`src/rtl/sprite_compositor.sv`:
```
// Sprite compositing stage between the player FSM and the VGA driver.
// The player position, state and facing are snapshotted once per frame.
// Stage 1 issues a texel address and ROM select.
// Stage 2 waits out the one-cycle ROM read.
// Stage 3 converts RGB565 to RRRGGGBB with colour-key transparency.
// Latency from pixel coordinate to colour is exactly 3 clocks.
module sprite_compositor #(
   parameter int             SCREEN_W       = 640,
   parameter int             SCREEN_H       = 480,
   parameter int             SPRITE_W       = 100,
   parameter int             SPRITE_H       = 100,
   parameter int             ADDR_W         = 14,
   parameter logic [7:0]     BG_COLOR       = 8'h00,
   parameter logic [15:0]    KEY_COLOR      = 16'hF81F,
   parameter logic [7:0]     FALLBACK_COLOR = 8'hFF
) (
   input  logic              clk,
   input  logic              rst_n,
   input  logic [9:0]        pixel_x,
   input  logic [9:0]        pixel_y,
   input  logic              pixel_valid,
   input  logic [9:0]        posx,
   input  logic [9:0]        posy,
   input  logic [3:0]        state,
   input  logic              facing_left,
   output logic [ADDR_W-1:0] rom_addr,
   output logic [2:0]        rom_sel,
   input  logic [15:0]       rom_data,
   output logic [7:0]        color_out,
   output logic              color_valid
);

   localparam logic [9:0]        LAST_X  = 10'(SCREEN_W - 1);
   localparam logic [9:0]        LAST_Y  = 10'(SCREEN_H - 1);
   localparam logic [10:0]       SW11    = 11'(SPRITE_W);
   localparam logic [10:0]       SH11    = 11'(SPRITE_H);
   localparam logic [ADDR_W-1:0] SW_A    = ADDR_W'(SPRITE_W);
   localparam logic [2:0]        SEL_NONE = 3'd7;

   // Map the player FSM state onto the sprite ROM bank select.
   function automatic logic [2:0] sel_of_state(input logic [3:0] st);
      case (st)
         4'd0:       sel_of_state = 3'd0;
         4'd1, 4'd2: sel_of_state = 3'd1;
         4'd3:       sel_of_state = 3'd2;
         4'd4:       sel_of_state = 3'd3;
         4'd5:       sel_of_state = 3'd4;
         default:    sel_of_state = SEL_NONE;
      endcase
   endfunction

   // Truncate RGB565 to RRRGGGBB by keeping the top bits of each channel.
   function automatic logic [7:0] rgb565_to_332(input logic [15:0] c);
      rgb565_to_332 = {c[15:13], c[10:8], c[4:3]};
   endfunction

   // Frame snapshot registers
   logic [9:0] shx_q, shy_q;
   logic [3:0] shst_q;
   logic       shfl_q;
   logic       snap;

   assign snap = pixel_valid && (pixel_x == LAST_X) && (pixel_y == LAST_Y);

   // Load the player snapshot on the last active pixel so the next frame cannot tear.
   always_ff @(posedge clk or negedge rst_n) begin
      if (!rst_n) begin
         shx_q  <= '0;
         shy_q  <= '0;
         shst_q <= '0;
         shfl_q <= 1'b0;
      end else if (snap) begin
         shx_q  <= posx;
         shy_q  <= posy;
         shst_q <= state;
         shfl_q <= facing_left;
      end
   end

   // ---- stage 1: hit test and texel address ----
   logic [10:0]       px11, py11, sx11, sy11, lx_raw, lx, ly;
   logic              inside_d;
   logic [ADDR_W-1:0] addr_d;
   logic [2:0]        sel_d;

   // Hit test and address generation in 11 bits so sx+SPRITE_W never wraps.
   always_comb begin
      px11     = {1'b0, pixel_x};
      py11     = {1'b0, pixel_y};
      sx11     = {1'b0, shx_q};
      sy11     = {1'b0, shy_q};
      inside_d = pixel_valid &&
                 (px11 >= sx11) && (px11 < sx11 + SW11) &&
                 (py11 >= sy11) && (py11 < sy11 + SH11);
      lx_raw   = px11 - sx11;
      ly       = py11 - sy11;
      lx       = shfl_q ? (SW11 - 11'd1 - lx_raw) : lx_raw;
      addr_d   = inside_d ? (ADDR_W'(ly) * SW_A + ADDR_W'(lx)) : '0;
      sel_d    = sel_of_state(shst_q);
   end

   logic vld_p1_q, inside_p1_q;

   // Register the ROM request together with its pixel qualifiers.
   always_ff @(posedge clk or negedge rst_n) begin
      if (!rst_n) begin
         rom_addr    <= '0;
         rom_sel     <= SEL_NONE;
         vld_p1_q    <= 1'b0;
         inside_p1_q <= 1'b0;
      end else begin
         rom_addr    <= addr_d;
         rom_sel     <= sel_d;
         vld_p1_q    <= pixel_valid;
         inside_p1_q <= inside_d;
      end
   end

   // ---- stage 2: align qualifiers with the ROM read latency ----
   logic vld_p2_q, inside_p2_q, unmap_p2_q;

   // Pure delay line matching the one-cycle ROM access.
   always_ff @(posedge clk or negedge rst_n) begin
      if (!rst_n) begin
         vld_p2_q    <= 1'b0;
         inside_p2_q <= 1'b0;
         unmap_p2_q  <= 1'b0;
      end else begin
         vld_p2_q    <= vld_p1_q;
         inside_p2_q <= inside_p1_q;
         unmap_p2_q  <= (rom_sel == SEL_NONE);
      end
   end

   // ---- stage 3: colour resolve ----
   logic [7:0] color_d;

   // Priority: invalid/outside -> background, unmapped -> fallback, key -> background.
   always_comb begin
      color_d = BG_COLOR;
      if (vld_p2_q && inside_p2_q) begin
         if (unmap_p2_q)
            color_d = FALLBACK_COLOR;
         else if (rom_data == KEY_COLOR)
            color_d = BG_COLOR;
         else
            color_d = rgb565_to_332(rom_data);
      end
   end

   // Register the final colour and its valid flag.
   always_ff @(posedge clk or negedge rst_n) begin
      if (!rst_n) begin
         color_out   <= BG_COLOR;
         color_valid <= 1'b0;
      end else begin
         color_out   <= color_d;
         color_valid <= vld_p2_q;
      end
   end

endmodule

```
`config.mk`:
```
export PLATFORM = asap7
export DESIGN_NAME = sprite_compositor
export DESIGN_NICKNAME = d
export VERILOG_FILES = /design/src/rtl/sprite_compositor.sv
export SDC_FILE = /design/constraint.sdc
export NUM_CORES = 1
export LEC_CHECK = 0
export BUFFER_PORTS_ARGS = -buffer_cell BUFx2_ASAP7_75t_R
export CAP_MARGIN = 25
export CORE_ASPECT_RATIO = 0.7
export CORE_MARGIN = 1.5
export CORE_UTILIZATION = 30
export CORNER = BC
export DETAILED_ROUTE_END_ITERATION = 10
export GPL_TIMING_DRIVEN = 0
export PLACE_DENSITY = 0.6
export SLEW_MARGIN = 40
export SYNTH_ARGS = -nofsm -noshare
export SYNTH_HDL_FRONTEND = slang
export SYNTH_SLANG_ARGS = --single-unit
```
`constraint.sdc`:
```
# times in ps, capacitances in fF
create_clock -name clk -period 597 [get_ports clk]
set_clock_uncertainty 10 [all_clocks]
set_input_delay 0 -clock clk [delete_from_list [all_inputs] [get_ports clk]]
set_output_delay 0 -clock clk [all_outputs]
set_load 0.5 [all_outputs]
```
`asap7_excerpts/config.mk`:
```
# From asap7/config.mk (excerpt)
# The design's config.mk overrides what is set with ?=.
export DONT_USE_CELLS          = *x1p*_ASAP7* *xp*_ASAP7*
export DONT_USE_CELLS          += SDF* ICG*
export PLACE_DENSITY ?= 0.60
export MIN_ROUTING_LAYER       ?= M2
export MIN_CLK_ROUTING_LAYER   ?= M4
export MAX_ROUTING_LAYER       ?= M7
```
`asap7_excerpts/tech.lef`:
```
# From asap7/lef/asap7_tech_1x_201209.lef (excerpt)
LAYER M2
  TYPE ROUTING ;
  DIRECTION HORIZONTAL ;
  WIDTH 0.018 ;
  PITCH 0.045 0.036 ;
END M2
LAYER M3
  TYPE ROUTING ;
  DIRECTION VERTICAL ;
  PITCH 0.036 ;
  WIDTH 0.018 ;
END M3
LAYER M4
  TYPE ROUTING ;
  DIRECTION HORIZONTAL ;
  PITCH 0.048 ;
  WIDTH 0.024 ;
END M4
LAYER M5
  TYPE ROUTING ;
  DIRECTION VERTICAL ;
  PITCH 0.048 ;
  WIDTH 0.024 ;
END M5
LAYER M6
  TYPE ROUTING ;
  DIRECTION HORIZONTAL ;
  PITCH 0.064 ;
  WIDTH 0.032 ;
END M6
LAYER M7
  TYPE ROUTING ;
  DIRECTION VERTICAL ;
  PITCH 0.064 ;
  WIDTH 0.032 ;
  TYPE ROUTING ;
  DIRECTION VERTICAL ;
END M7
# From asap7/lef/asap7sc7p5t_28_R_1x_220121a.lef (excerpt)
SITE asap7sc7p5t
  CLASS CORE ;
  SIZE 0.054 BY 0.270 ;
END asap7sc7p5t
```
`asap7_excerpts/setRC.tcl`:
```
# From asap7/setRC.tcl (excerpt)
# Resistance in kohm and capacitance in fF, per um of wire. Final timing uses extracted values instead.
set_layer_rc -layer M2 -resistance 4.62311E-02 -capacitance 1.84542E-01
set_layer_rc -layer M3 -resistance 3.63251E-02 -capacitance 1.53955E-01
set_layer_rc -layer M4 -resistance 2.03083E-02 -capacitance 1.89434E-01
set_layer_rc -layer M5 -resistance 1.93005E-02 -capacitance 1.71593E-01
set_layer_rc -layer M6 -resistance 1.18619E-02 -capacitance 1.76146E-01
set_layer_rc -layer M7 -resistance 1.25311E-02 -capacitance 1.47030E-01
set_wire_rc -signal -resistance 3.23151E-02 -capacitance 1.73323E-01
set_wire_rc -clock -resistance 5.13971E-02 -capacitance 1.44549E-01
```
`asap7_excerpts/cells.lib`:
```
/* An excerpt, not the whole library; the values are those that the flow read. Cells: for some kinds
   of gate, the type with the most total area after synthesis (run 1). Some cells of the worst setup
   path after synthesis (run 1) are included. Some of that path's arcs have their delay table, with
   only the index points near the path's slews and loads. Where several tables fit an arc's edges,
   the slowest sets its delay; tables that set no delay on this path are left out. The other tables
   are samples, cut to their first index points. All files have the units and conditions of the
   first. Everything else is left out. */
/* asap7/lib/NLDM/asap7sc7p5t_AO_RVT_FF_nldm_211120.lib.gz */
library (asap7sc7p5t_AO_RVT_FF_nldm_211120) {
  delay_model : table_lookup;
  capacitive_load_unit (1,ff);
  leakage_power_unit : "1pW";
  time_unit : "1ps";
  voltage_unit : "1V";
  nom_temperature : 0;
  nom_voltage : 0.77;
  operating_conditions (PVT_0P77V_0C) {
    process : 1;
    temperature : 0;
    voltage : 0.77;
  }
  lu_table_template (delay_template_7x7_x1) {
    variable_1 : input_net_transition;
    variable_2 : total_output_net_capacitance;
  }
  cell (AO21x1_ASAP7_75t_R) {
    area : 0.08748;
    leakage_power () {
      value : 82.0151;
    }
    pin (Y) {
      direction : output;
      function : "(A1 * A2) + (B)";
      timing () {
        related_pin : "B";
        timing_sense : positive_unate;
        timing_type : combinational;
        when : "(!A1 * A2)";
        cell_fall (delay_template_7x7_x1) {
          index_1 ("5, 10");
          index_2 ("1.44, 2.88");
          values ( \
            "17.1689, 20.9613", \
            "18.2854, 22.0666" \
          );
        }
      }
    }
    pin (A1) {
      direction : input;
      capacitance : 0.620008;
    }
    pin (A2) {
      direction : input;
      capacitance : 0.634173;
    }
    pin (B) {
      direction : input;
      capacitance : 0.634463;
    }
  }
}
/* asap7/lib/NLDM/asap7sc7p5t_OA_RVT_FF_nldm_211120.lib.gz */
library (asap7sc7p5t_OA_RVT_FF_nldm_211120) {
  lu_table_template (delay_template_7x7_x1) {
    variable_1 : input_net_transition;
    variable_2 : total_output_net_capacitance;
  }
  cell (OA21x2_ASAP7_75t_R) {
    area : 0.10206;
    pin (Y) {
      direction : output;
      function : "(A1 * B) + (A2 * B)";
      timing () {
        related_pin : "A1";
        timing_sense : positive_unate;
        timing_type : combinational;
        cell_rise (delay_template_7x7_x1) {
          index_1 ("5, 10, 20");
          index_2 ("1.44, 2.88");
          values ( \
            "15.7801, 18.3333", \
            "17.2546, 19.8084", \
            "20.0816, 22.6091" \
          );
        }
      }
    }
    pin (A1) {
      direction : input;
      capacitance : 0.618357;
    }
    pin (A2) {
      direction : input;
      capacitance : 0.64849;
    }
    pin (B) {
      direction : input;
      capacitance : 0.636321;
    }
  }
}
/* asap7/lib/NLDM/asap7sc7p5t_SIMPLE_RVT_FF_nldm_211120.lib.gz */
library (asap7sc7p5t_SIMPLE_RVT_FF_nldm_250407) {
  lu_table_template (delay_template_7x7) {
    variable_1 : input_net_transition;
    variable_2 : total_output_net_capacitance;
  }
  cell (AND2x2_ASAP7_75t_R) {
    area : 0.08748;
    pin (Y) {
      direction : output;
      function : "(A * B)";
      timing () {
        related_pin : "B";
        timing_sense : positive_unate;
        timing_type : combinational;
        cell_fall (delay_template_7x7) {
          index_1 ("5, 10, 20, 40");
          index_2 ("1.44, 2.88");
          values ( \
            "13.9294, 16.1726", \
            "15.5715, 17.8149", \
            "18.7696, 20.9977", \
            "23.5796, 25.9486" \
          );
        }
      }
    }
    pin (A) {
      direction : input;
      capacitance : 0.565527;
    }
    pin (B) {
      direction : input;
      capacitance : 0.577011;
    }
  }
  cell (MAJx2_ASAP7_75t_R) {
    area : 0.13122;
    pin (Y) {
      direction : output;
      function : "(A * B) + (A * C) + (B * C)";
      timing () {
        related_pin : "C";
        timing_sense : positive_unate;
        timing_type : combinational;
        when : "(!A * B)";
        cell_fall (delay_template_7x7) {
          index_1 ("5, 10, 20");
          index_2 ("1.44, 2.88");
          values ( \
            "19.4787, 22.0238", \
            "20.8327, 23.3755", \
            "23.2751, 25.8125" \
          );
        }
      }
    }
    pin (A) {
      direction : input;
      capacitance : 0.660089;
    }
    pin (B) {
      direction : input;
      capacitance : 1.2507;
    }
    pin (C) {
      direction : input;
      capacitance : 1.07706;
    }
  }
  cell (XNOR2x2_ASAP7_75t_R) {
    area : 0.16038;
    cell_leakage_power : 154.365;
    leakage_power () {
      value : 154.365;
    }
    pin (Y) {
      direction : output;
      function : "(A * B) + (!A * !B)";
      timing () {
        related_pin : "A";
        timing_sense : negative_unate;
        timing_type : combinational;
        when : "!B";
        cell_fall (delay_template_7x7) {
          index_1 ("20, 40, 80");
          index_2 ("1.44, 2.88, 5.76");
          values ( \
            "28.2334, 30.7988, 35.0457", \
            "31.4746, 34.0404, 38.2794", \
            "35.9253, 38.4857, 42.7374" \
          );
        }
      }
    }
    pin (A) {
      direction : input;
      capacitance : 1.08224;
    }
    pin (B) {
      direction : input;
      capacitance : 1.01434;
    }
  }
}
/* asap7/lib/NLDM/asap7sc7p5t_SEQ_RVT_FF_nldm_220123.lib */
library (asap7sc7p5t_SEQ_RVT_FF_nldm_220123) {
  lu_table_template (delay_template_7x7) {
    variable_1 : input_net_transition;
    variable_2 : total_output_net_capacitance;
  }
  power_lut_template (passive_power_template_7x1) {
    variable_1 : input_transition_time;
  }
  cell (DFFASRHQNx1_ASAP7_75t_R) {
    area : 0.37908;
    leakage_power () {
      value : 190.671;
    }
    pin (QN) {
      direction : output;
      function : "IQN";
      timing () {
        related_pin : "CLK";
        timing_sense : non_unate;
        timing_type : rising_edge;
        cell_fall (delay_template_7x7) {
          index_1 ("5, 10, 20");
          index_2 ("2.88, 5.76");
          values ( \
            "46.7566, 56.3899", \
            "48.2945, 57.9249", \
            "51.0991, 60.73" \
          );
        }
      }
    }
    pin (CLK) {
      direction : input;
      capacitance : 0.503152;
      internal_power () {
        when : "(!D * !RESETN * !SETN * !QN)";
        rise_power (passive_power_template_7x1) {
          index_1 ("5, 10, 20");
          values ( \
            "0.3345, 0.32966, 0.324972" \
          );
        }
      }
    }
    pin (D) {
      direction : input;
      capacitance : 0.623429;
    }
    pin (RESETN) {
      direction : input;
      capacitance : 0.802909;
    }
    pin (SETN) {
      direction : input;
      capacitance : 1.16446;
    }
    ff (IQN,IQNN) {
      clear : "!SETN";
      clocked_on : "CLK";
      next_state : "!D";
      preset : "!RESETN";
    }
  }
}
```
# After elaboration in Yosys (flattened, before gate mapping)
# Index checks and enable logic that the tools add are counted.
# W data, S select, Z words.
[totals]
register_bits = 56
rom_bits = 0
memories = 0
word_cells = 48
ramBits = 0
latch_bits = 0
output_inout_bits = 26
inputBits = 64
[op_classes]
addsub = 6
n_mux = 6
div_mod_pow = 0
multipliers = 1
bitwise_logic = 0
n_reduce_logical = 9
n_eq_ne = 9
shift = 0
n_lt_le_gt_ge = 4
[op_table]
columns = ["operator", "n"]
rows = [
  ["$mux W8", 3],
  ["$add A10 B7 Y11 const B", 2],
  ["$lt A10 B11 Y1", 2],
  ["$sub A10 B10 Y11", 2],
  ["$ge A10 B10 Y1", 2],
  ["$eq A16 B16 Y1 const B", 1],
  ["$pmux W3 S5", 1],
  ["$add A14 B11 Y14", 1],
  ["$mux W14", 1],
  ["$mul A11 B5 Y12 const B", 1],
  ["$mux W11", 1],
  ["$sub A7 B11 Y11 const A", 1],
  ["$eq A10 B10 Y1 const B", 1],
  ["$eq A10 B9 Y1 const B", 1],
  ["$eq A4 B2 Y1 const B", 2],
  ["$eq A4 B3 Y1 const B", 2],
  ["$logic_and A1 B1 Y1", 7],
  ["$eq A4 B1 Y1 const B", 1],
  ["$logic_not A4 Y1", 1],
  ["$eq A3 B3 Y1 const B", 1],
  ["$reduce_or A2 Y1", 1],
]

# Logic depth before layout (Yosys ltp)
# Gate-level depths: netlist (run 1).
[depth]
depth_word = 6
ltp_mapped = 18
ltp_nobuf = 18

# Least setup slack after synthesis (run 1)
# No wires, ideal clock.
[synth_path]
path_type = "register -> register"
from = "register shy_q[0]"
to = "register rom_addr[12]"
path_stages_with_launch = 17
path_slack_ps = 107.8
t_arrival_ps = 464.5
period_less_slack_ps = 489.2
setup_time_ps = 14.7
required_time_ps = 572.3
path_buffers = 0
path_cell_list = "DFFASRHQNx1 > OR2x2 > FAx1 > INVx1 > XNOR2x2 > AO21x1 > AND2x2 > MAJx2 > NOR3x1 > FAx1 > FAx1 > INVx1 > FAx1 > XOR2x2 > XOR2x2 > OA31x2 > OA21x2"
[synth_via]
elab_chain_len = 4
word_cells_on_any_way = 9
cone_classes = "add/sub: 3; mul: 1; order compare: 2; mux: 1; reduce/logical: 2"
[synth_rtl]
columns = ["item", "line", "text"]
rows = [
  ["from (decl)", "58", "logic [9:0] shx_q, shy_q;"],
  ["from (signal assigned)", "74", "shy_q <= posy;"],
  ["$sub A10 B10 Y11, or another cell as far along", "96", "ly = py11 - sy11;"],
  ["$mul A11 B5 Y12, or another cell as far along", "98", "addr_d = inside_d ? (ADDR_W'(ly) * SW_A + ADDR_W'(lx)) : '0;"],
  ["$add A14 B11 Y14 / $logic_and A1 B1 Y1 (equally long branches)", "98, 94", ""],
  ["$mux W14 (*)", "98", ""],
  ["net addr_d[12]", "83", "logic [ADDR_W-1:0] addr_d;"],
  ["to (signal assigned)", "112", "rom_addr <= addr_d;"],
  ["to (decl)", "26", "output logic [ADDR_W-1:0] rom_addr,"],
]
# Mark *: on every way through the listed nets, which the timed path passes. The rest lies on a longest branch.
# A chain may end at the register's enable or synchronous reset.

# Worst setup path in the final report (run 1)
# Ends and elaborated chain as after synthesis.

# Use of the excerpt's cells after synthesis (run 1)
[synth_cells_by_type]
columns = ["cell_type", "n", "total_area_um2"]
rows = [
  ["DFFASRHQNx1", 56, 21.228],
  ["XNOR2x2", 49, 7.859],
  ["AO21x1", 57, 4.986],
  ["AND2x2", 41, 3.587],
  ["OA21x2", 27, 2.756],
  ["MAJx2", 16, 2.100],
  ["types not in the excerpt (36)", 376, 37.762],
  ["all cells", 622, 80.277],
]

# Worst setup path after synthesis (run 1), arc by arc
# No wires, ideal clock.
[synth_path_start]
path_type = "register -> register"
launch_clock_arrival_ps = 0.0
[synth_path_arcs]
columns = ["cell_type", "arc", "edge_in_out", "in_slew_ps", "fanout", "output_load_fF", "arc_delay_ps", "t_out_ps"]
rows = [
  ["DFFASRHQNx1", "CLK -> QN", "rise -> fall", 0.0, 4, 3.36, 46.8, 46.8],
  ["OR2x2", "A -> Y", "fall -> fall", 29.1, 1, 1.65, 22.0, 68.8],
  ["FAx1", "CI -> SN", "fall -> fall", 9.0, 6, 6.38, 98.0, 166.8],
  ["INVx1", "A -> Y", "fall -> rise", 91.5, 5, 3.45, 32.9, 199.7],
  ["XNOR2x2", "A -> Y", "rise -> fall", 40.8, 1, 0.63, 30.1, 229.8],
  ["AO21x1", "B -> Y", "fall -> fall", 7.2, 2, 2.62, 20.8, 250.6],
  ["AND2x2", "B -> Y", "fall -> fall", 16.1, 1, 1.08, 17.0, 267.6],
  ["MAJx2", "C -> Y", "fall -> fall", 6.6, 1, 1.36, 19.8, 287.3],
  ["NOR3x1", "C -> Y", "fall -> rise", 8.7, 1, 1.65, 12.0, 299.4],
  ["FAx1", "CI -> CON", "rise -> fall", 20.2, 1, 1.65, 19.4, 318.8],
  ["FAx1", "CI -> CON", "fall -> rise", 29.4, 2, 1.34, 24.1, 342.9],
  ["INVx1", "A -> Y", "rise -> fall", 35.0, 1, 1.65, 13.1, 356.0],
  ["FAx1", "CI -> CON", "fall -> rise", 16.1, 1, 0.92, 17.8, 373.8],
  ["XOR2x2", "A -> Y", "rise -> rise", 28.2, 2, 2.10, 30.3, 404.1],
  ["XOR2x2", "B -> Y", "rise -> rise", 11.1, 2, 1.13, 25.2, 429.3],
  ["OA31x2", "B1 -> Y", "rise -> rise", 8.1, 1, 0.61, 20.2, 449.5],
  ["OA21x2", "A1 -> Y", "rise -> rise", 7.4, 1, 0.62, 15.0, 464.5],
]
[synth_capture]
t_arrival_ps = 464.5
required_time_ps = 572.3
path_slack_ps = 107.8

==> summary.txt, run 1 <==
Synth
  – Post-synthesis instance total: just over 600
  – Mapped Area: approximately 80 um2
  – Area leader, netlist: DFFASRHQNx1
  – Post-synth top area share: 0.264
  – Most common cell in the synthesized netlist: INVx1
  – Top cells by area, synth: DFFASRHQNx1, XNOR2x2, AO21x1, AND2x2, INVx1
  – Synth warnings: 1
  – Sequential share of the synthesized area: 0.264
  – Distinct cells, synth: 42
  – Commonest cells post-synth: INVx1, AO21x1, DFFASRHQNx1, XNOR2x2, AND2x2
  – Post-synth ARST share: 1.00
  – Syn Area/Cell: between 0.1 and 0.15 um2
  – Dominant synthesized flop cell: DFFASRHQNx1
  – FF+latch count, synth: 56

Critical path
  – CP max FO: 6
  – CP startpoint kind: register
  – Kind of end point of the critical path: register
  – R2R Setup Slk: approximately 52 ps
  – Reg2Reg Depth: 15
  – CP arrival: roughly 570 ps
  – Largest delay share family, worst path: adder cells
  – Worst r2r dst: rom_addr[12]
  – Most used cell, CP: FAx1
  – Crit path cell chain: OR2x2 > FAx1 > INVx1 > XNOR2x2 > AO21x1 > AND2x2 > MAJx2 > NOR3x1 > FAx1 > FAx1 > INVx1 > FAx1 > INVx1 > OA31x2 > OA21x2
  – Worst Path Required: around 620 ps
  – RR Startpoint: shy_q[0]
  – WS Path Type: register to register
  – Critical-path top delay cell: FAx1
  – Worst path max stage delay: about 110 ps
  – CP Buf/Inv Count: 3

Route
  – Avg WL per Cell: 1.86 um
  – DRT Wirelength: between 1.5 and 2 mm
  – Final ANT Viol Nets: 0
  – Vias/cell: 6.46
  – DRC: 0
  – 1st-iter DRT viols: between 150 and 200
  – Via Count: around 6.7k
  – Drt first pass iters: 4

Pwr
  – Peak supply drop: ~1500 uV
  – Power density cells: 4030 nW/um2
  – Comb pwr share: 0.575
  – NetSw: ~0.16 mW
  – Clk pwr share: 0.188
  – Seq pwr share: 0.237
  – Leak: roughly 68 nW
  – Switching part of the total: 0.382
  – Total power: 0.423 mW
  – Internal: between 0.2 and 0.3 mW

Layout
  – Area Growth Syn to Fin: 30.8%
  – # diodes: 0
  – Final #Nets: 1007
  – Share of cells above drive strength 1: 0.514

Floorplanning
  – Die area: around 380 um2
  – DIE WIDTH: approximately 23 um
  – Die Y-Extent: ~17 um
  – Num rows: 50
  – Starting Density: 0.305
  – IO Count: 90
  – Core footprint: 263 um2

CTS
  – CTS tree: done
  – H-tree depth: 2
  – CTS Buf Count: 5
  – Later-pin clock latency in the skew report: between 40 and 50 ps
  – Clock Tree Buf Depth: 2
  – CTS root buf: BUFx4
  – Clock transition at the registers of the reported paths: around 26 ps
  – Post-cts resize count: 0
  – Setup bufs post-CTS: 0
  – Hold_buf cts: 165
  – Sink Count: 56

Run
  – Max Cap Viol: 0

Worst hold path
  – Hold Crit Depth: 6
  – Worst hold path endpoint: color_out[4]
  – Min-delay src: rom_data[10]
  – HP Class: input port to register

Timing
  – Final hold violations: 0
  – Worst slew margin: 0.509
  – Final max-slew violation count: 0
  – Setup-failing EPs final: 0
  – Sum Neg Setup Slack: 0 ps
  – RSZ-0062 raised after global routing: false
  – Final cycle utilization of the critical path: 0.914
  – FMAX: 1830 MHz
  – Hold_ws: 3.17 ps
  – Worst-Margin Slew: approximately 160 ps
  – Min Tclk post-route: 545 ps

Placement
  – RePlAce Congestion: ~0.56
  – Port Buffers: 79
  – DP HPWL: between 1 and 1.5 mm

Global route
  – First-pass GRT wire length: around 3.0 mm
  – Gr usage total: 0.0613
  – Vias in the first global route: 5954
  – Largest net degree at the start of global routing: 25
  – GRT Residual Overflow: 0

Outcome
  – Status: finished clean
## state kept, by name, indices dropped and copies added, names as in the netlist
register and flops:
color_out 8, color_valid 1, inside_p1_q 1, inside_p2_q 1, rom_addr 14, rom_sel 3, shfl_q 1, shst_q 4
shx_q 10, shy_q 10, unmap_p2_q 1, vld_p1_q 1, vld_p2_q 1
## cell type report
type                            count  area [um2]
Tap cell                          100        2.92
Inverter                           79        3.48
Buffer                             35        3.03
Clock buffer                        6       0.685
Clock inverter                      2       0.175
Multi-Input combinational cell    451        52.5
Timing Repair Buffer              248        18.6
Sequential cell                    56        21.2
Fill cell                        1294         158
Tie cell                           56        2.45
## worst max path at each step
stage,start,slack [ps],end,depth (start not counted)
global route,shy_q[0],36,rom_addr[12],15
finish,shy_q[0],52,rom_addr[12],15
CTS,shy_q[0],54,rom_addr[12],15
detailed placement,shy_q[0],58,rom_addr[12],15
global placement,shy_q[0],59,rom_addr[12],15
floorplan,shy_q[0],108,rom_addr[12],16
## cell usage in the layout, fill, tap and decap left out, types with 7 or more instances in the layout
cell and n:
AND2x2 41, AND3x1 18, AND4x1 14, AO21x1 57
AO22x1 7, AOI21x1 13, BUFx2 268, BUFx3 8
DFFASRHQNx1 56, FAx1 11, INVx1 78, MAJx2 16
NAND2x1 27, NOR2x1 39, OA211x2 10, OA21x2 27
OAI21x1 8, OR2x2 14, OR3x1 15, OR4x1 8
TIEHIx1 56, XNOR2x2 49, XOR2x2 15
## routing by layer
metal  share of wire  vias to the layer above  wire [um]  track usage
M2              0.46                     3598        880        0.162
M1                 -                     2672          -            -
M7                 0                        -          0            0
M3              0.41                      366        780        0.101
M5             0.032                        0         62       0.0143
M4              0.10                       41        197       0.0240
M6                 0                        0          0            0
## worst register-to-register path: stages, from the launching register on
cell and delay [ps]:
DFFASRHQNx1 59, OR2x2 25, FAx1 110, INVx1 46, XNOR2x2 32, AO21x1 21
AND2x2 18, MAJx2 20, NOR3x1 12, FAx1 20, FAx1 26, INVx1 14
FAx1 58, INVx1 20, OA31x2 25, OA21x2 15
## cell families (layout without fill, tap and decap cells)
| family | Yosys count | after routing | share of synthesized area |
|---|---|---|---|
| other | 1 | 56 | 0.000545 |
| AOI/OAI and AO/OA | 167 | 167 | 0.247 |
| and+or+nand+nor | 193 | 193 | 0.225 |
| DFF | 56 | 56 | 0.264 |
| buffers and inverters | 114 | 370 | 0.0812 |
| xor gates and xnor gates | 64 | 64 | 0.128 |
| adders and majority gates | 27 | 27 | 0.0541 |
## per-stage QoR
step | cells | util | cell area [um2] | setup WS [ps]
after global placement | 856 | 0.347 | 91.4 | 58.6
after floorplan | 677 | - | 82.7 | 108
after CTS | 1031 | 0.399 | 105 | 54.4
after global routing | 1033 | 0.399 | 105 | 35.6
final | 1033 | 0.399 | 105 | 51.6
after detailed placement | 858 | 0.350 | 92.0 | 57.5
## power by group through the flow
stage / Sequential [mW] / Combinational [mW] / Clock, mW
3_5_place_dp: 0.103 / 0.224 / 0
4_1_cts: 0.100 / 0.243 / 0.0815
2_1_floorplan: 0.103 / 0.197 / 0
5_1_grt: 0.100 / 0.255 / 0.0863
6_report: 0.100 / 0.243 / 0.0797
3_3_place_gp: 0.104 / 0.221 / 0
Note: power is estimated with default switching activity, not from simulation.
==> run 2, diff against run 1 <==
--- a/config.mk
+++ b/config.mk
@@ -14,6 +14,8 @@
 export DETAILED_ROUTE_END_ITERATION = 10
 export GPL_TIMING_DRIVEN = 0
 export PLACE_DENSITY = 0.6
+export RECOVER_POWER = 25
+export SKIP_CTS_REPAIR_TIMING = 1
 export SLEW_MARGIN = 40
 export SYNTH_ARGS = -nofsm -noshare
 export SYNTH_HDL_FRONTEND = slang
==> run 2 against run 1 <==
  * Core utilization is 0.15 points lower
  * Sequential power hardly changed
  * Hold slack hardly changed
  * Wire length is 0.42% higher
  * Register-to-register slack better by 4 ps
  * Cell area is 0.37% lower
  * Worst setup slack better by 4.4 ps
  * Fmax is 0.82% higher
  * Power is 0.27% lower
  * Combinational power hardly changed
  * Via count is 0.51% lower
  * Critical path type unchanged
  * Highest routed layer is now M6
==> summary.txt, run 2 (same netlist as run 1, synthesis figures left out) <==
Critical path
  – CP max FO: 6
  – Worst r2r dst: rom_addr[12]
  – R2R Setup Slk: between 50 and 60 ps
  – CP Buf/Inv Count: 3
  – Launch point of the worst path: shy_q[0]
  – Crit path cell chain: OR2x2 > FAx1 > INVx1 > XNOR2x2 > AO21x1 > AND2x2 > MAJx2 > NOR3x1 > FAx1 > FAx1 > INVx1 > FAx1 > INVx1 > OA31x2 > OA21x2
  – Critical path depth: 15
  – CP arrival: between 500 and 600 ps
  – Kind of end point of the critical path: register
  – CP startpoint kind: register
  – Reg2Reg Depth: 15
  – Most used cell, CP: FAx1
  – Worst Setup EP: rom_addr[12]
  – Largest delay share family, worst path: adder cells
  – Critical-path top delay cell: FAx1
  – RR Startpoint: shy_q[0]
  – Worst Path Required: roughly 620 ps
  – Worst path max stage delay: 109 ps
  – WS Path Type: register to register

Route
  – Vias/cell: 6.44
  – Drt first pass iters: 4
  – Avg WL per Cell: ~1.9 um
  – DRT Wirelength: around 1.9 mm
  – DRC: 0
  – Final ANT Viol Nets: 0
  – 1st-iter DRT viols: approximately 160
  – Via Count: around 6.6k

Layout
  – Highest-count cells in the layout ignoring fill and taps: BUFx2, INVx1, AO21x1
  – Final Non-Filler Cells: 1031
  – # diodes: 0
  – Final #Nets: roughly 1k
  – Max FFs per register: 14
  – Share of cells above drive strength 1: 0.513
  – Regs by FF count: rom_addr: 14 flops, shx_q: 10 flops, shy_q: 10 flops
  – Largest register by flop count: rom_addr
  – Area Growth Syn to Fin: 30.3%
  – Commonest non-fill, non-tap cell in the layout: BUFx2

Worst hold path
  – HP Class: input port to register

CTS
  – CTS Buf Count: 5
  – Sink Count: between 50 and 60
  – CTS root buf: BUFx4
  – H-tree depth: 2
  – Clock Tree Buf Depth: 2
  – Clock transition at the registers of the reported paths: 23 ps
  – CTS tree: done
  – Later-pin clock latency in the skew report: between 40 and 50 ps

Timing
  – Min Tclk post-route: 541 ps
  – FMAX: approximately 1800 MHz
  – Sum Neg Setup Slack: 0 ps
  – Final max-slew violation count: 0
  – Final hold violations: 0
  – RSZ-0062 raised after global routing: false
  – Final cycle utilization of the critical path: 0.906
  – Setup-failing EPs final: 0
  – Worst slew margin: 0.518
  – Worst-Margin Slew: around 150 ps
  – Post-route setup slack: about 56 ps

Pwr
  – Leak: 67.4 nW
  – Power density cells: around 4000 nW/um2
  – Peak supply drop: 1530 uV

Global route
  – Gr usage total: 0.0555
  – M2 Use GR: 0.153
  – GR Layer Usage M3: 0.0808
  – Vias in the first global route: slightly above 5k
  – First-pass GRT wire length: about 2.7 mm
  – Grt peak-use layer: M2
  – M4 Usage GRT: 0.0254
  – GRT Residual Overflow: 0
  – Largest net degree at the start of global routing: 25

Floorplanning
  – Die area: 376 um2
  – Core footprint: between 200 and 300 um2
  – DIE WIDTH: around 23 um
  – Num rows: 50
  – Die Y-Extent: between 15 and 20 um
  – Starting Density: 0.305
  – IO Count: 90

Placement
  – Port Buffers: 79
  – DP HPWL: 1.43 mm
  – RePlAce Congestion: ~0.56
  – Place WS: between 50 and 60 ps
  – Placed cells: approximately 860

Run
  – Max Cap Viol: 0

Outcome
  – Status: finished clean
run 2: changes by cell type in the layout (fill, tap and decap cells not counted), sizes merged:
cell and delta:
BUF -2
run 2: area by class of cell:
class                           count  area, um2
Tie cell                           56       2.45
Multi-Input combinational cell    451       52.5
Timing Repair Buffer              246       18.2
Tap cell                          100       2.92
Clock buffer                        6      0.685
Clock inverter                      2      0.175
Buffer                             35       3.03
Sequential cell                    56       21.2
Fill cell                        1296        159
Inverter                           79       3.48
run 2: how the worst min path moves through the flow:
| stage | start | to | slack (ps) | cells after the start |
|---|---|---|---|---|
| 6_report | rom_data[15] | color_out[7] | 3 | 6 |
| 2_1_floorplan | rst_n | rom_sel[0] | -36 | 0 |
| 4_1_cts | rst_n | rom_addr[1] | -58 | 1 |
| 3_5_place_dp | rst_n | rom_addr[1] | -6 | 1 |
| 5_1_grt | rom_data[14] | color_out[6] | 0.2 | 6 |
| 3_3_place_gp | pixel_valid | vld_p1_q | -3 | 1 |
run 2: per-layer routing:
metal	vias up	wire length, um
M7	-	0
M3	343	783
M2	3584	891
M5	2	63
M6	0	3
M1	2668	-
M4	46	187
run 2: worst register-to-register path, stage by stage (launching register included):
cell         delay, ps
DFFASRHQNx1         59
OR2x2               25
FAx1               109
INVx1               45
XNOR2x2             32
AO21x1              21
AND2x2              18
MAJx2               20
NOR3x1              12
FAx1                20
FAx1                26
INVx1               14
FAx1                58
INVx1               20
OA31x2              25
OA21x2              15
run 2: metrics by stage:
stage | cell area, um2 | total power, mW | utilization | hold WS (ps)
6_report | 105 | 0.422 | 0.398 | 3.15
5_1_grt | 105 | 0.440 | 0.398 | 0.199
4_1_cts | 92.9 | 0.406 | 0.353 | -57.9
3_5_place_dp | 92.0 | 0.327 | 0.350 | -5.63
3_3_place_gp | 91.4 | 0.325 | 0.347 | -2.81
2_1_floorplan | 82.7 | 0.300 | - | -35.8
run 2: power by group:
part | switching, mW | internal (mW) | total (mW) | leakage (nW)
sequential | 0.000167 | 0.0998 | 0.100 | 6.49
clock | 0.0495 | 0.0301 | 0.0796 | 0.663
combinational | 0.112 | 0.130 | 0.242 | 60.2
total | 0.161 | 0.260 | 0.422 | 67.4
==> run 3, diff against run 2 <==
--- a/config.mk
+++ b/config.mk
@@ -8,7 +8,6 @@
 export BUFFER_PORTS_ARGS = -buffer_cell BUFx2_ASAP7_75t_R
 export CAP_MARGIN = 25
 export CORE_ASPECT_RATIO = 0.7
-export CORE_MARGIN = 1.5
 export CORE_UTILIZATION = 30
 export CORNER = BC
 export DETAILED_ROUTE_END_ITERATION = 10
==> constraint.sdc (replaced) <==
# times in ps, capacitances in fF
create_clock -name clk -period 640 [get_ports clk]
set_clock_uncertainty 10 [all_clocks]
set_input_delay 0 -clock clk [delete_from_list [all_inputs] [get_ports clk]]
set_output_delay 0 -clock clk [all_outputs]
set_load 0.5 [all_outputs]
==> run 3 against run 2 <==
  * Via count is 1.0% higher
  * Clock power is 2% lower
  * Critical path depth stayed put
  * First-iteration DRC count is 16% lower
  * Cell area hardly changed
  * Sequential power is 7% lower
  * Sequential share of layout area hardly changed
  * Power is 5.9% lower
  * Die area is 10% lower
  * Clock-buffer cell count stayed put
  * Combinational power is 7% lower
  * Flip-flop and latch count stayed put
  * Critical path type unchanged
==> summary.txt, run 3 (same netlist as run 1, synthesis figures left out) <==
Global route
  – First-pass GRT wire length: between 2 and 3 mm
  – Gr usage total: 0.0609
  – Vias in the first global route: between 5k and 6k
  – GRT Residual Overflow: 0
  – Largest net degree at the start of global routing: 26

Placement
  – Port Buffers: between 70 and 80
  – Placed cells: roughly 860
  – DP HPWL: 1.39 mm
  – RePlAce Congestion: between 0.5 and 0.6

CTS
  – Sink Count: 56
  – CTS tree: done
  – Clock transition at the registers of the reported paths: approximately 25 ps
  – H-tree depth: 2
  – Later-pin clock latency in the skew report: ~49 ps
  – Clock Tree Buf Depth: 2
  – CTS Buf Count: 5
  – CTS root buf: BUFx4

Floorplanning
  – Core footprint: around 260 um2
  – Num rows: 50
  – DIE WIDTH: 21.6 um
  – Starting Density: 0.305
  – IO Count: 90
  – Die Y-Extent: 15.7 um
  – Die area: 338 um2

Critical path
  – CP arrival: about 570 ps
  – CP max FO: 6
  – Kind of end point of the critical path: register
  – CP startpoint kind: register
  – WS Path Type: register to register
  – Reg2Reg Depth: 15
  – R2R Setup Slk: ~93 ps
  – Worst Path Required: 665 ps

Layout
  – Max FFs per register: 14
  – # diodes: 0
  – Highest-count cells in the layout ignoring fill and taps: BUFx2, INVx1, AO21x1
  – Final #Nets: approximately 1.0k
  – Largest register by flop count: rom_addr
  – Share of cells above drive strength 1: 0.514
  – Final Non-Filler Cells: just over 1k
  – Commonest non-fill, non-tap cell in the layout: BUFx2
  – Layout fillers: ~1.3k
  – Area Growth Syn to Fin: 30.3%
  – Regs by FF count: rom_addr: 14 flops, shx_q: 10 flops, shy_q: 10 flops

Pwr
  – Peak supply drop: between 1000 and 1500 uV
  – Leak: 67.3 nW
  – Clk pwr share: 0.196
  – Internal: approximately 0.25 mW
  – Comb pwr share: 0.568
  – Power density cells: 3790 nW/um2
  – NetSw: between 0.15 and 0.2 mW
  – Seq pwr share: 0.235
  – Switching part of the total: 0.381

Route
  – Avg WL per Cell: about 1.8 um
  – DRC: 0
  – Drt first pass iters: 4
  – Via Count: around 6.7k
  – 1st-iter DRT viols: between 100 and 150
  – DRT Wirelength: 1.87 mm
  – Vias/cell: about 6.5
  – Final ANT Viol Nets: 0

Timing
  – Final max-slew violation count: 0
  – Sum Neg Setup Slack: 0 ps
  – Min Tclk post-route: 547 ps
  – Final hold violations: 0
  – FMAX: 1830 MHz
  – RSZ-0062 raised after global routing: false
  – Final cycle utilization of the critical path: 0.854
  – Worst-Margin Slew: about 160 ps
  – Setup-failing EPs final: 0
  – Worst slew margin: 0.506

Run
  – Max Cap Viol: 0

Worst hold path
  – HP Class: input port to register
  – Hold Crit Depth: 6

Outcome
  – Status: finished clean
[run 3: cell count changes in the layout (fill, tap and decap cells not counted), sizes merged]
| cell | delta |
|---|---|
| BUF | +2 |
[run 3: layout make-up]
class	instances	area (um2)	area share
clock buffers	6	0.744	0.00711
well taps	100	2.92	0.0279
multi-input cells	451	52.5	0.502
repair buffers	248	18.1	0.173
flip-flops and latches	56	21.2	0.203
inverters	79	3.48	0.0333
tie cells	56	2.45	0.0234
clock inverters	2	0.160	0.00153
plain buffers	35	3.03	0.0290
[run 3: path summary, 6_finish.rpt]
kind | from | to
worst max-delay path | shy_q[0] | rom_addr[12]
worst min-delay path | rom_data[8] | color_out[2]
worst max register to register | shy_q[0] | rom_addr[12]
worst min register to register | vld_p1_q | vld_p2_q
max in group asynchronous | rst_n | rom_sel[0]
min in group asynchronous | rst_n | rom_addr[3]
[run 3: per-layer routing]
layer / vias to the layer above / wire length [um] / GRT usage
M1: 2673 / - / -
M6: 0 / 0 / 0
M2: 3661 / 845 / 0.166
M3: 339 / 790 / 0.0951
M5: 0 / 42 / 0.0146
M7: - / 0 / 0
M4: 38 / 194 / 0.0256
[run 3: critical path, stage by stage, from the launching register on]
cell	delay [ps]
DFFASRHQNx1	59
OR2x2	24
FAx1	110
INVx1	45
XNOR2x2	32
AO21x1	21
AND2x2	18
MAJx2	20
NOR3x1	12
FAx1	20
FAx1	27
INVx1	14
FAx1	57
INVx1	20
OA31x2	25
OA21x2	15
[run 3: per-stage QoR]
| step | setup WS [ps] | instance area, um2 | hold WS [ps] | utilization | total power, mW |
|---|---|---|---|---|---|
| after detailed placement | 100 | 92.0 | -6.32 | 0.350 | 0.306 |
| after global placement | 102 | 91.4 | -2.76 | 0.347 | 0.303 |
| after CTS | 96.4 | 92.9 | -59.2 | 0.353 | 0.383 |
| after global routing | 79.3 | 105 | 0.285 | 0.397 | 0.413 |
| final | 93.2 | 105 | 2.10 | 0.397 | 0.397 |
| after floorplan | 151 | 82.7 | -35.8 | - | 0.280 |
[run 3: power by group through the flow]
stage | sequential [mW] | combinational (mW) | clock (mW)
floorplan | 0.0964 | 0.184 | 0
global route | 0.0934 | 0.236 | 0.0838
CTS | 0.0933 | 0.210 | 0.0801
detailed placement | 0.0964 | 0.210 | 0
finish | 0.0933 | 0.225 | 0.0780
global placement | 0.0966 | 0.207 | 0
